<file path="src/rtl/srl_dly_ctrl.sv">
// Sequencer for a bank of cascaded 16-deep shift-register delay lines: delay request -> tap/stage select, refill gating.
// Optional macro SRL_DLY_FLUSH_EN adds a FLUSH output, high while the line refills.
module srl_dly_ctrl #(
  parameter int Stages = 2,
  parameter int DW     = 7
) (
  input  logic          CLK,
  input  logic          RST_N,
  input  logic          EN,
  input  logic          DLY_REQ,
  input  logic [DW-1:0] DLY,
  output logic          ACK,
  output logic          ERR,
  output logic          BUSY,
  output logic          SRL_CE,
  output logic [3:0]    SRL_A,
  output logic [2:0]    SRL_SEL,
  output logic [DW-1:0] CUR_DLY,
  output logic          OUT_VLD
`ifdef SRL_DLY_FLUSH_EN
  ,
  output logic          FLUSH
`endif
);

  typedef enum logic [1:0] {
    S_IDLE = 2'd0,
    S_LOAD = 2'd1,
    S_FILL = 2'd2,
    S_RUN  = 2'd3
  } state_t;

  localparam logic [DW-1:0] MAX_DLY = DW'(16 * Stages - 1);
  localparam logic [DW:0]   CNT_ONE = (DW + 1)'(1);

  state_t          r_state;
  logic [DW-1:0]   r_dly_lat;
  logic [DW:0]     r_fill_cnt;
  logic            r_ack;
  logic            r_err;
  logic            r_busy;
  logic [3:0]      r_srl_a;
  logic [2:0]      r_srl_sel;
  logic [DW-1:0]   r_cur_dly;
  logic            r_out_vld;
  logic            r_flush;

  state_t          w_state_nxt;
  logic [DW-1:0]   w_dly_lat_nxt;
  logic [DW:0]     w_fill_cnt_nxt;
  logic            w_ack_nxt;
  logic            w_err_nxt;
  logic            w_busy_nxt;
  logic [3:0]      w_srl_a_nxt;
  logic [2:0]      w_srl_sel_nxt;
  logic [DW-1:0]   w_cur_dly_nxt;
  logic            w_out_vld_nxt;
  logic            w_flush_nxt;
  logic            w_req_ok;
  logic [DW-1:0]   w_dly_stage;

  assign w_req_ok    = (DLY <= MAX_DLY);
  assign w_dly_stage = r_dly_lat >> 4;

  // Shift enable is combinational so the line and the fill counter stall on the same edge.
  assign SRL_CE = ((r_state == S_FILL) || (r_state == S_RUN)) ? EN : 1'b0;

  // Next-state and next-output computation.
  always_comb begin
    w_state_nxt    = r_state;
    w_dly_lat_nxt  = r_dly_lat;
    w_fill_cnt_nxt = r_fill_cnt;
    w_ack_nxt      = 1'b0;
    w_err_nxt      = 1'b0;
    w_busy_nxt     = r_busy;
    w_srl_a_nxt    = r_srl_a;
    w_srl_sel_nxt  = r_srl_sel;
    w_cur_dly_nxt  = r_cur_dly;
    w_out_vld_nxt  = r_out_vld;

    case (r_state)
      S_IDLE: begin
        if (DLY_REQ && w_req_ok) begin
          w_ack_nxt     = 1'b1;
          w_busy_nxt    = 1'b1;
          w_dly_lat_nxt = DLY;
          w_state_nxt   = S_LOAD;
        end else if (EN) begin
          w_err_nxt      = DLY_REQ;
          w_busy_nxt     = 1'b1;
          w_fill_cnt_nxt = {1'b0, r_cur_dly} + CNT_ONE;
          w_state_nxt    = S_FILL;
        end else begin
          w_err_nxt = DLY_REQ;
        end
      end
      S_LOAD: begin
        w_err_nxt      = DLY_REQ;
        w_srl_a_nxt    = r_dly_lat[3:0];
        w_srl_sel_nxt  = 3'(w_dly_stage);
        w_cur_dly_nxt  = r_dly_lat;
        w_fill_cnt_nxt = {1'b0, r_dly_lat} + CNT_ONE;
        w_out_vld_nxt  = 1'b0;
        w_state_nxt    = S_FILL;
      end
      S_FILL: begin
        w_err_nxt = DLY_REQ;
        // Counter sits at 1 on the last fill edge; OUT_VLD registers on that same edge.
        if (EN && (r_fill_cnt <= CNT_ONE)) begin
          w_fill_cnt_nxt = '0;
          w_out_vld_nxt  = 1'b1;
          w_busy_nxt     = 1'b0;
          w_state_nxt    = S_RUN;
        end else if (EN) begin
          w_fill_cnt_nxt = r_fill_cnt - CNT_ONE;
        end else begin
          w_fill_cnt_nxt = r_fill_cnt;
        end
      end
      S_RUN: begin
        if (DLY_REQ && w_req_ok) begin
          w_ack_nxt     = 1'b1;
          w_busy_nxt    = 1'b1;
          w_dly_lat_nxt = DLY;
          w_state_nxt   = S_LOAD;
        end else begin
          w_err_nxt = DLY_REQ;
        end
      end
      default: begin
        w_state_nxt = S_IDLE;
      end
    endcase

    w_flush_nxt = (w_state_nxt == S_FILL);
  end

  // State and output registers with synchronous active-low reset.
  always_ff @(posedge CLK) begin
    if (!RST_N) begin
      r_state    <= S_IDLE;
      r_dly_lat  <= '0;
      r_fill_cnt <= '0;
      r_ack      <= 1'b0;
      r_err      <= 1'b0;
      r_busy     <= 1'b0;
      r_srl_a    <= 4'd0;
      r_srl_sel  <= 3'd0;
      r_cur_dly  <= '0;
      r_out_vld  <= 1'b0;
      r_flush    <= 1'b0;
    end else begin
      r_state    <= w_state_nxt;
      r_dly_lat  <= w_dly_lat_nxt;
      r_fill_cnt <= w_fill_cnt_nxt;
      r_ack      <= w_ack_nxt;
      r_err      <= w_err_nxt;
      r_busy     <= w_busy_nxt;
      r_srl_a    <= w_srl_a_nxt;
      r_srl_sel  <= w_srl_sel_nxt;
      r_cur_dly  <= w_cur_dly_nxt;
      r_out_vld  <= w_out_vld_nxt;
      r_flush    <= w_flush_nxt;
    end
  end

  assign ACK     = r_ack;
  assign ERR     = r_err;
  assign BUSY    = r_busy;
  assign SRL_A   = r_srl_a;
  assign SRL_SEL = r_srl_sel;
  assign CUR_DLY = r_cur_dly;
  assign OUT_VLD = r_out_vld;

`ifdef SRL_DLY_FLUSH_EN
  assign FLUSH = r_flush;
`else
  logic w_flush_unused;
  assign w_flush_unused = r_flush;
`endif

endmodule
</file>
<file path="config.mk">
export PLATFORM = ihp-sg13g2
export DESIGN_NAME = srl_dly_ctrl
export DESIGN_NICKNAME = d
export VERILOG_FILES = /design/src/rtl/srl_dly_ctrl.sv
export SDC_FILE = /design/constraint.sdc
export NUM_CORES = 1
export LEC_CHECK = 0
export ABC_AREA = 1
export BUFFER_PORTS_ARGS = -buffer_cell sg13g2_buf_4
export CORE_ASPECT_RATIO = 0.6
export CORE_MARGIN = 17
export CORE_UTILIZATION = 30
export CTS_CLUSTER_DIAMETER = 120
export DETAILED_ROUTE_END_ITERATION = 7
export PLACE_DENSITY = 0.5
export SLEW_MARGIN = 20
export SYNTH_ARGS = -nofsm -noshare
export SYNTH_HDL_FRONTEND = slang
export SYNTH_SLANG_ARGS = --single-unit
</file>
<file path="constraint.sdc">
create_clock -name CLK -period 1.1 [get_ports CLK]
set_input_delay 0.165 -clock CLK [delete_from_list [all_inputs] [get_ports CLK]]
set_output_delay 0.165 -clock CLK [all_outputs]
set_load 0.05 [all_outputs]
</file>
==> out/qor.csv, run 1 <==
metric,value,unit
status,"finished, violations left",
failing checks,negative setup slack,
WL per Instance,18.9,um
most numerous cell in the Yosys netlist,inv_1,
Initial Util,31.2,%
Post-route DRC,0,
Post-synth top flop,dfrbpq_1,
"Core Util, Final",42.1,%
max-slew violation count,0,
Core Area,8890,um2
Via-to-Cell Ratio,4.89,
GP Congestion,0.485,
Fillers,574,
worst skew pair latency,0.20,ns
Clock transition at path regs,0.05,ns
Sink Count,28,
DR vias,1389,
final net count,294,
achievable frequency,0.858,GHz
RSZ-0062 raised after global routing,true,
Final min period,1.17,ns
Setup Crit Path Kind,register to register,
Placed Cells,264,
first-pass GRT wire length,8780,um
top post-synthesis cells by area,"dfrbpq_1, a21oi_1, nand2_1, inv_1, nor2_1",
critical path startpoint category,register,
Register Area,1380,um2
ant diodes,0,
"Distinct cells, synth",22,
Hold Path Class,input pin to register,
register bit total from synthesis,28,
Required @ worst endpoint,1.18,ns
GRT Resource Usage Total,4.47,%
antenna violations before repair,0,
DP Wirelength,4290,um
Max Cap Viol,0,
Finished Cell Area,3740,um2
Synth top area share,49.4,%
I/O Pins,30,
largest net degree at the start of global routing,9,
"area leader, netlist",dfrbpq_1,
Metal2 WL,2630,um
max layer used,Metal4,
tap cells,0,
number of global-route vias before repair,1500,
Worst setup EP type,register,
initial DRC count,69,
post-route ant nets,0,
Fin. Hold Viols,0,
setup ws final,-0.0661,ns
crit-path max FO,8,
Post-synth top cells,"inv_1, dfrbpq_1, a21oi_1",
deepest clock path buffer count,2,
grt ovf,0,
share of cells above drive strength 1,23.6,%
Worst Skew,0.00333,ns
root buf cell,buf_4,
hold_buf cts,0,
H-Tree Depth,2,
Total Wirelength,5380,um
Site Rows,19,
Max VDD drop,7.46,mV
Critical Path AT,1.25,ns
Syn-to-layout area delta,34.9,%
routed wl Metal4,39,um
CTS tree,built,
synthesized area per cell,14.3,um2
die area,17200,um2
multi-input combinational cell area,1120,um2
worst-margin pin slew,0.209,ns
Yosys warnings,1,
Slew HR,91.7,%
Non-Filler Instances,284,
TritonRoute pass-1 iters,4,
Die Height,108,um
Die W,158,um
Post-Syn Instances,194,
setup TNS,-0.274,ns
IO Port Bufs,29,
endpoints failing setup,6,
Pwr per Cell Area,648,nW/um2
Tcrit/Tclk final,106,%
DR WL Metal3,2710,um
sequential fraction of the synthesis area,49.4,%
hold_ws,0.138,ns
max-fanout violation count,0,
DP Area,3520,um2
CTS buffer count,5,
Post-Syn Area,2770,um2
Leak,338,nW
what timing repair did:
| item | 4_1_cts | 5_1_grt |
|---|---|---|
| setup buffers | 2 | 11 |
| resized for setup | 2 | 14 |
| pin swaps | 3 | 17 |
| setup endpoints to repair | 4 | 14 |
per-stage QoR:
step | power [W] | worst slack (ns)
floorplan | 0.00182 | 0.0201
global placement | 0.00199 | -0.0395
detailed placement | 0.00199 | -0.0536
CTS | 0.00243 | -0.0574
global route | 0.00255 | -0.190
finish | 0.00242 | -0.0661
metal layers:
| layer | track usage, % | up-vias |
|---|---|---|
| Metal4 | 0 | 0 |
| Metal5 | 0 | - |
| Metal3 | 8.52 | 6 |
| Metal1 | - | 794 |
| Metal2 | 9.39 | 589 |
area by class of cell:
cell class                      count  area share, %
Multi-Input combinational cell    121           30.0
Timing Repair Buffer               68           20.2
Clock buffer                        8           2.52
Inverter                           31           5.04
Tie cell                           28           5.43
Sequential cell                    28           36.8
layout by cell type (no fill, tap or decap), drive strengths merged, types with 5 or more instances in the layout:
master   n
nor3     6
buf     76
nand3   12
o21ai   14
dfrbpq  28
a21oi   28
nand2   24
nor2    23
tiehi   28
inv     31
xnor2    5
power by group:
part	switching, W	internal (W)	total [W]
Clock	0.000220	0.000199	0.000419
Combinational	0.000285	0.000212	0.000497
Sequential	0.0000330	0.00147	0.00151
Total	0.000538	0.00188	0.00242
cells by family (layout without fill, tap and decap cells):
| kind of cell | Yosys count | after routing | synth area share (%) |
|---|---|---|---|
| flip-flops | 28 | 28 | 49.4 |
| XOR/XNOR | 5 | 5 | 2.62 |
| AO/OA/AOI/OAI | 44 | 44 | 15.0 |
| other | 1 | 28 | 0.262 |
| buffers and inverters | 44 | 107 | 10.9 |
| AND/OR/NAND/NOR | 72 | 72 | 21.8 |
worst max-delay path: stages (launching register included):
cell and delay, ns:
dfrbpq_2 0.22, inv_8 0.03, nand2_2 0.07, buf_1 0.09, o21ai_1 0.09, nor3_2 0.17, nand4_1 0.18, buf_1 0.10
nand3_1 0.04, a21oi_1 0.05
worst paths after layout:
path                                    from            end  slack, ns  cells after the start
worst min-delay path                   RST_N   r_dly_lat[4]       0.14                      3
worst max-delay path              r_state[1]  r_fill_cnt[6]      -0.07                      9
worst min register to register  r_dly_lat[6]   r_dly_lat[6]       0.28                      2
worst max register to register    r_state[1]  r_fill_cnt[6]      -0.07                      9
flip-flops by register name (all words and copies together) (netlist names):
name,count
BUSY,1
CUR_DLY,1
r_state,2
ERR,1
r_dly_lat,7
OUT_VLD,1
ACK,1
r_fill_cnt,8
SRL_SEL,3
SRL_A,3
(Power assumes the default switching activity.)
==> run 2: changes to the inputs <==
==> constraint.sdc (replaced) <==
create_clock -name CLK -period 1.1 [get_ports CLK]
set_input_delay 0.22 -clock CLK [delete_from_list [all_inputs] [get_ports CLK]]
set_output_delay 0.22 -clock CLK [all_outputs]
set_load 0.05 [all_outputs]
==> out/qor.csv, run 2 (synthesized netlist as in run 1, its figures left out) <==
metric,value,unit,change
post-route ant nets,0,,unchanged
critical path startpoint category,register,,unchanged
"Power, Total",0.00243,W,was 0.00242 W
largest net degree at the start of global routing,9,,unchanged
first-pass GRT wire length,8640,um,was 8780 um
Worst setup EP type,register,,unchanged
endpoints failing setup,4,,was 6
Max Cap Viol,0,,unchanged
final net count,293,,was 294
root buf cell,buf_4,,unchanged
Initial Util,31.2,%,unchanged
IO Port Bufs,29,,unchanged
Site Rows,19,,unchanged
Syn-to-layout area delta,35.2,%,was 34.9%
RSZ-0062 raised after global routing,true,,unchanged
initial DRC count,66,,was 69
status,"finished, violations left",,unchanged
deepest clock path buffer count,2,,unchanged
max-slew violation count,0,,unchanged
max-fanout violation count,0,,unchanged
crit-path max FO,8,,unchanged
Critical Path AT,1.24,ns,was 1.25 ns
GP Congestion,0.485,,about the same
Placed Cells,265,,was 264
H-Tree Depth,2,,unchanged
failing checks,negative setup slack,,unchanged
die area,17200,um2,unchanged
Clock transition at path regs,0.05,ns,about the same
Via-to-Cell Ratio,5.04,,was 4.89
Leak,336,nW,was 338 nW
DR vias,1427,,was 1389
"leading cell type in the layout, fill and taps excluded",buf_4,,unchanged
Required @ worst endpoint,1.18,ns,about the same
GRT Resource Usage Total,4.36,%,was 4.47%
Hold Path Class,input pin to register,,unchanged
CTS tree,built,,unchanged
CTS buffer count,5,,unchanged
Int Pwr,0.00188,W,about the same
tap cells,0,,unchanged
number of global-route vias before repair,1536,,was 1500
WL per Instance,18.7,um,was 18.9 um
clock power share,17.4,%,was 17.3%
setup TNS,-0.123,ns,was -0.274 ns
Die Height,108,um,unchanged
Tcrit/Tclk final,106,%,about the same
Psw,0.000542,W,was 0.000538 W
biggest regs,"r_fill_cnt: 8 flops, r_dly_lat: 7 flops",,unchanged
grt ovf,0,,unchanged
Slew HR,91.7,%,about the same
ant diodes,0,,unchanged
Worst Skew,0.00113,ns,was 0.00333 ns
Total Wirelength,5300,um,was 5380 um
I/O Pins,30,,unchanged
Max VDD drop,5.67,mV,was 7.46 mV
achievable frequency,0.862,GHz,was 0.858 GHz
Final min period,1.16,ns,was 1.17 ns
Core Area,8890,um2,unchanged
Setup Crit Path Kind,register to register,,unchanged
switching part of the total,22.3,%,was 22.2%
Comb pwr share,20.5,%,about the same
Pwr per Cell Area,647,nW/um2,was 648 nW/um2
pre-CTS WS,-0.0556,ns,was -0.0536 ns
"Core Util, Final",42.2,%,was 42.1%
Seq pwr share,62.1,%,was 62.2%
Sink Count,28,,unchanged
Biggest register,r_fill_cnt,,unchanged
worst-margin pin slew,0.207,ns,was 0.209 ns
setup ws final,-0.0606,ns,was -0.0661 ns
worst skew pair latency,0.19,ns,was 0.20 ns
Non-Filler Instances,283,,was 284
antenna violations before repair,0,,unchanged
DP Wirelength,4240,um,was 4290 um
TritonRoute pass-1 iters,4,,unchanged
max FFs per register,8,,unchanged
share of cells above drive strength 1,24.4,%,was 23.6%
Fin. Hold Viols,0,,unchanged
Post-route DRC,0,,unchanged
"commonest non-fill, non-tap cells in the layout","buf_4, buf_1, tiehi, inv_1",,"was buf_4, buf_1, tiehi, a21oi_1"
Die W,158,um,unchanged
## run 2: changes by cell type in the layout (fill, tap and decap cells not counted)
cell and change:
a21oi_1 -1, a21oi_2 +1, buf_1 -3, buf_2 +1, buf_4 +1, inv_1 +1
inv_2 -2, inv_4 +1, nand2_1 -1, nand2_2 +1, nor2_1 +1, nor2_2 -1
## run 2: worst paths after layout
kind / from / endpoint / slack, ns / depth (start not counted)
worst max-delay path: r_state[1] / r_fill_cnt[7] / -0.06 / 8
worst min-delay path: RST_N / r_dly_lat[2] / 0.19 / 3
worst min register to register: r_dly_lat[6] / r_dly_lat[6] / 0.28 / 2
worst max register to register: r_state[1] / r_fill_cnt[7] / -0.06 / 8
## run 2: timing repair
action                     CTS  global route
setup endpoints to repair    4            15
pin swaps                    9             7
setup buffers                6             4
hold buffers                 0             0
gates cloned                 0             0
resized for setup            7            11
## run 2: worst max-delay path, stage by stage, from the launching register on
cell	delay (ns)
dfrbpq_2	0.22
inv_8	0.03
nand2_2	0.12
nor2_1	0.11
a21oi_2	0.05
nor3_2	0.16
nand4_1	0.17
nand2b_1	0.12
a21oi_1	0.06
## run 2: layer usage
metal / vias to the layer above / wire length (um) / GRT usage, %
Metal5: - / 0 / 0
Metal2: 620 / 2500 / 8.92
Metal3: 18 / 2750 / 8.52
Metal4: 0 / 52 / 0
Metal1: 789 / - / -
## run 2: layout make-up
type                    instances  area, um2
clock buffers                   8       94.3
fillers                       588       5140
inverters                      31        191
multi-input cells             121       1130
flip-flops and latches         28       1380
tie cells                      28        203
repair buffers                 67        758
## run 2: power by group through the flow
stage               clock network, W  registers [W]  logic [W]
finish                      0.000422        0.00151   0.000498
global route                0.000473        0.00151   0.000550
CTS                         0.000444        0.00151   0.000480
detailed placement                 0        0.00153   0.000470
global placement                   0        0.00153   0.000472
floorplan                          0        0.00155   0.000267
## run 2: stage by stage
step | hold WS [ns] | area (um2)
2_1_floorplan | 0.259 | 2970
5_1_grt | 0.189 | 3750
3_3_place_gp | 0.274 | 3530
6_report | 0.194 | 3750
3_5_place_dp | 0.272 | 3530
4_1_cts | 0.189 | 3690
==> run 3: changes to the inputs <==
--- a/config.mk
+++ b/config.mk
@@ -7,12 +7,16 @@
 export LEC_CHECK = 0
 export ABC_AREA = 1
 export BUFFER_PORTS_ARGS = -buffer_cell sg13g2_buf_4
+export CAP_MARGIN = 5
+export CELL_PAD_IN_SITES_DETAIL_PLACEMENT = 1
+export CELL_PAD_IN_SITES_GLOBAL_PLACEMENT = 1
 export CORE_ASPECT_RATIO = 0.6
 export CORE_MARGIN = 17
 export CORE_UTILIZATION = 30
 export CTS_CLUSTER_DIAMETER = 120
 export DETAILED_ROUTE_END_ITERATION = 7
-export PLACE_DENSITY = 0.5
+export PLACE_DENSITY = 0.62
+export SKIP_LAST_GASP = 1
 export SLEW_MARGIN = 20
 export SYNTH_ARGS = -nofsm -noshare
 export SYNTH_HDL_FRONTEND = slang
==> out/qor.csv, run 3 (synthesized netlist as in run 1, its figures left out) <==
metric,value,unit,change
endpoints failing setup,7,,was 4
RSZ-0062 raised after global routing,true,,unchanged
Post-route DRC,0,,unchanged
Setup Crit Path Kind,register to register,,unchanged
Die Height,108,um,unchanged
max FFs per register,8,,unchanged
Worst Skew,0.00198,ns,was 0.00113 ns
final net count,307,,was 293
"commonest non-fill, non-tap cells in the layout","buf_4, buf_1, tiehi, a21oi_1",,"was buf_4, buf_1, tiehi, inv_1"
number of global-route vias before repair,1625,,was 1536
achievable frequency,0.815,GHz,was 0.862 GHz
root buf cell,buf_4,,unchanged
Biggest register,r_fill_cnt,,unchanged
crit-path max FO,8,,unchanged
Sink Count,28,,unchanged
Register Area,1380,um2,about the same
post-route ant nets,0,,unchanged
Fin. Hold Viols,0,,unchanged
Pwr per Cell Area,632,nW/um2,was 647 nW/um2
worst skew pair latency,0.20,ns,was 0.19 ns
H-Tree Depth,2,,unchanged
I/O Pins,30,,unchanged
Non-Filler Instances,297,,was 283
Max Cap Viol,0,,unchanged
max-slew violation count,0,,unchanged
biggest regs,"r_fill_cnt: 8 flops, r_dly_lat: 7 flops",,unchanged
die area,17200,um2,unchanged
DR WL Metal3,2920,um,was 2750 um
first-pass GRT wire length,9550,um,was 8640 um
WL per Instance,20.5,um,was 18.7 um
CTS tree,built,,unchanged
Tcrit/Tclk final,112,%,was 106%
worst-margin pin slew,0.204,ns,was 0.207 ns
grt ovf,0,,unchanged
status,"finished, violations left",,unchanged
Total Wirelength,6080,um,was 5300 um
tap cells,0,,unchanged
Die W,158,um,unchanged
routed wl Metal4,21,um,was 52 um
Initial Util,31.2,%,unchanged
deepest clock path buffer count,2,,unchanged
Slew HR,91.9,%,was 91.7%
Clock transition at path regs,0.05,ns,about the same
GRT Resource Usage Total,4.84,%,was 4.36%
Core Area,8890,um2,unchanged
share of cells above drive strength 1,26.9,%,was 24.4%
initial DRC count,67,,was 66
IO Port Bufs,29,,unchanged
critical path startpoint category,register,,unchanged
Syn-to-layout area delta,39.8,%,was 35.2%
failing checks,negative setup slack,,unchanged
Site Rows,19,,unchanged
Fillers,664,,was 588
Metal2 WL,3140,um,was 2500 um
RR Startpoint,r_state[1],,unchanged
Placed Cells,277,,was 265
crit path launch,r_state[1],,unchanged
Via-to-Cell Ratio,4.89,,was 5.04
CTS buffer count,5,,unchanged
Hold Path Class,input pin to register,,unchanged
setup ws final,-0.127,ns,was -0.0606 ns
largest net degree at the start of global routing,9,,unchanged
multi-input combinational cell area,1140,um2,was 1130 um2
Worst setup EP type,register,,unchanged
TritonRoute pass-1 iters,4,,unchanged
worst min-delay path startpoint,RST_N,,unchanged
max-fanout violation count,0,,unchanged
DR vias,1452,,was 1427
antenna violations before repair,0,,unchanged
Critical Path AT,1.30,ns,was 1.24 ns
DP Wirelength,4800,um,was 4240 um
ant diodes,0,,unchanged
Required @ worst endpoint,1.18,ns,about the same
Leak,303,nW,was 336 nW
"Core Util, Final",43.6,%,was 42.2%
Final min period,1.23,ns,was 1.16 ns
GP Congestion,0.474,,was 0.485
Max VDD drop,9.98,mV,was 5.67 mV
[run 3: path summary, 6_finish.rpt]
kind	end	slack, ns	cells past startpoint
max	r_fill_cnt[5]	-0.13	11
max reg2reg	r_fill_cnt[5]	-0.13	11
min reg2reg	r_dly_lat[5]	0.29	2
min	r_fill_cnt[6]	0.19	3
[run 3: what timing repair did]
action                                 4_1_cts  5_1_grt
gates resized for setup                      5       26
setup endpoints to repair                   11       17
hold buffers                                 0        0
pin swaps                                    5       20
endpoints found under the hold margin        0        0
setup buffers                                8        5
[run 3: layout make-up]
cell class,count,area share [%]
Clock buffer,8,2.43
Inverter,31,4.91
Multi-Input combinational cell,121,29.3
Sequential cell,28,35.5
Tie cell,28,5.24
Timing Repair Buffer,81,22.6
[run 3: power by group]
group          total, W  switching [W]  internal, W
Clock          0.000425       0.000225     0.000199
Combinational  0.000518       0.000296     0.000222
Sequential      0.00151      0.0000338      0.00147
[run 3: worst max-delay path, cell delays in order (launching register included)]
cell and delay, ns:
dfrbpq_2 0.23, inv_8 0.03, nand2_2 0.08, buf_2 0.10
buf_2 0.08, a21oi_2 0.06, nor3_2 0.13, buf_2 0.12
nand2_2 0.06, nand2_2 0.04, nand3_1 0.09, a21oi_1 0.09
[run 3: layer usage]
layer	vias to the layer above	part of all wire (%)	track usage, %
Metal1	817	-	-
Metal2	629	52	10.7
Metal3	6	48	8.81
Metal4	0	0.35	0
Metal5	-	0	0
[run 3: through the flow]
step / worst slack, ns / power [W] / hold slack (ns) / cell area, um2 / setup TNS [ns]
3_3_place_gp: -0.0399 / 0.00201 / 0.273 / 3600 / -0.260
5_1_grt: -0.209 / 0.00257 / 0.181 / 3880 / -1.30
6_report: -0.127 / 0.00245 / 0.194 / 3880 / -0.633
3_5_place_dp: -0.0776 / 0.00201 / 0.277 / 3600 / -0.483
2_1_floorplan: 0.0201 / 0.00182 / 0.259 / 2970 / 0
4_1_cts: -0.0823 / 0.00244 / 0.188 / 3760 / -0.414
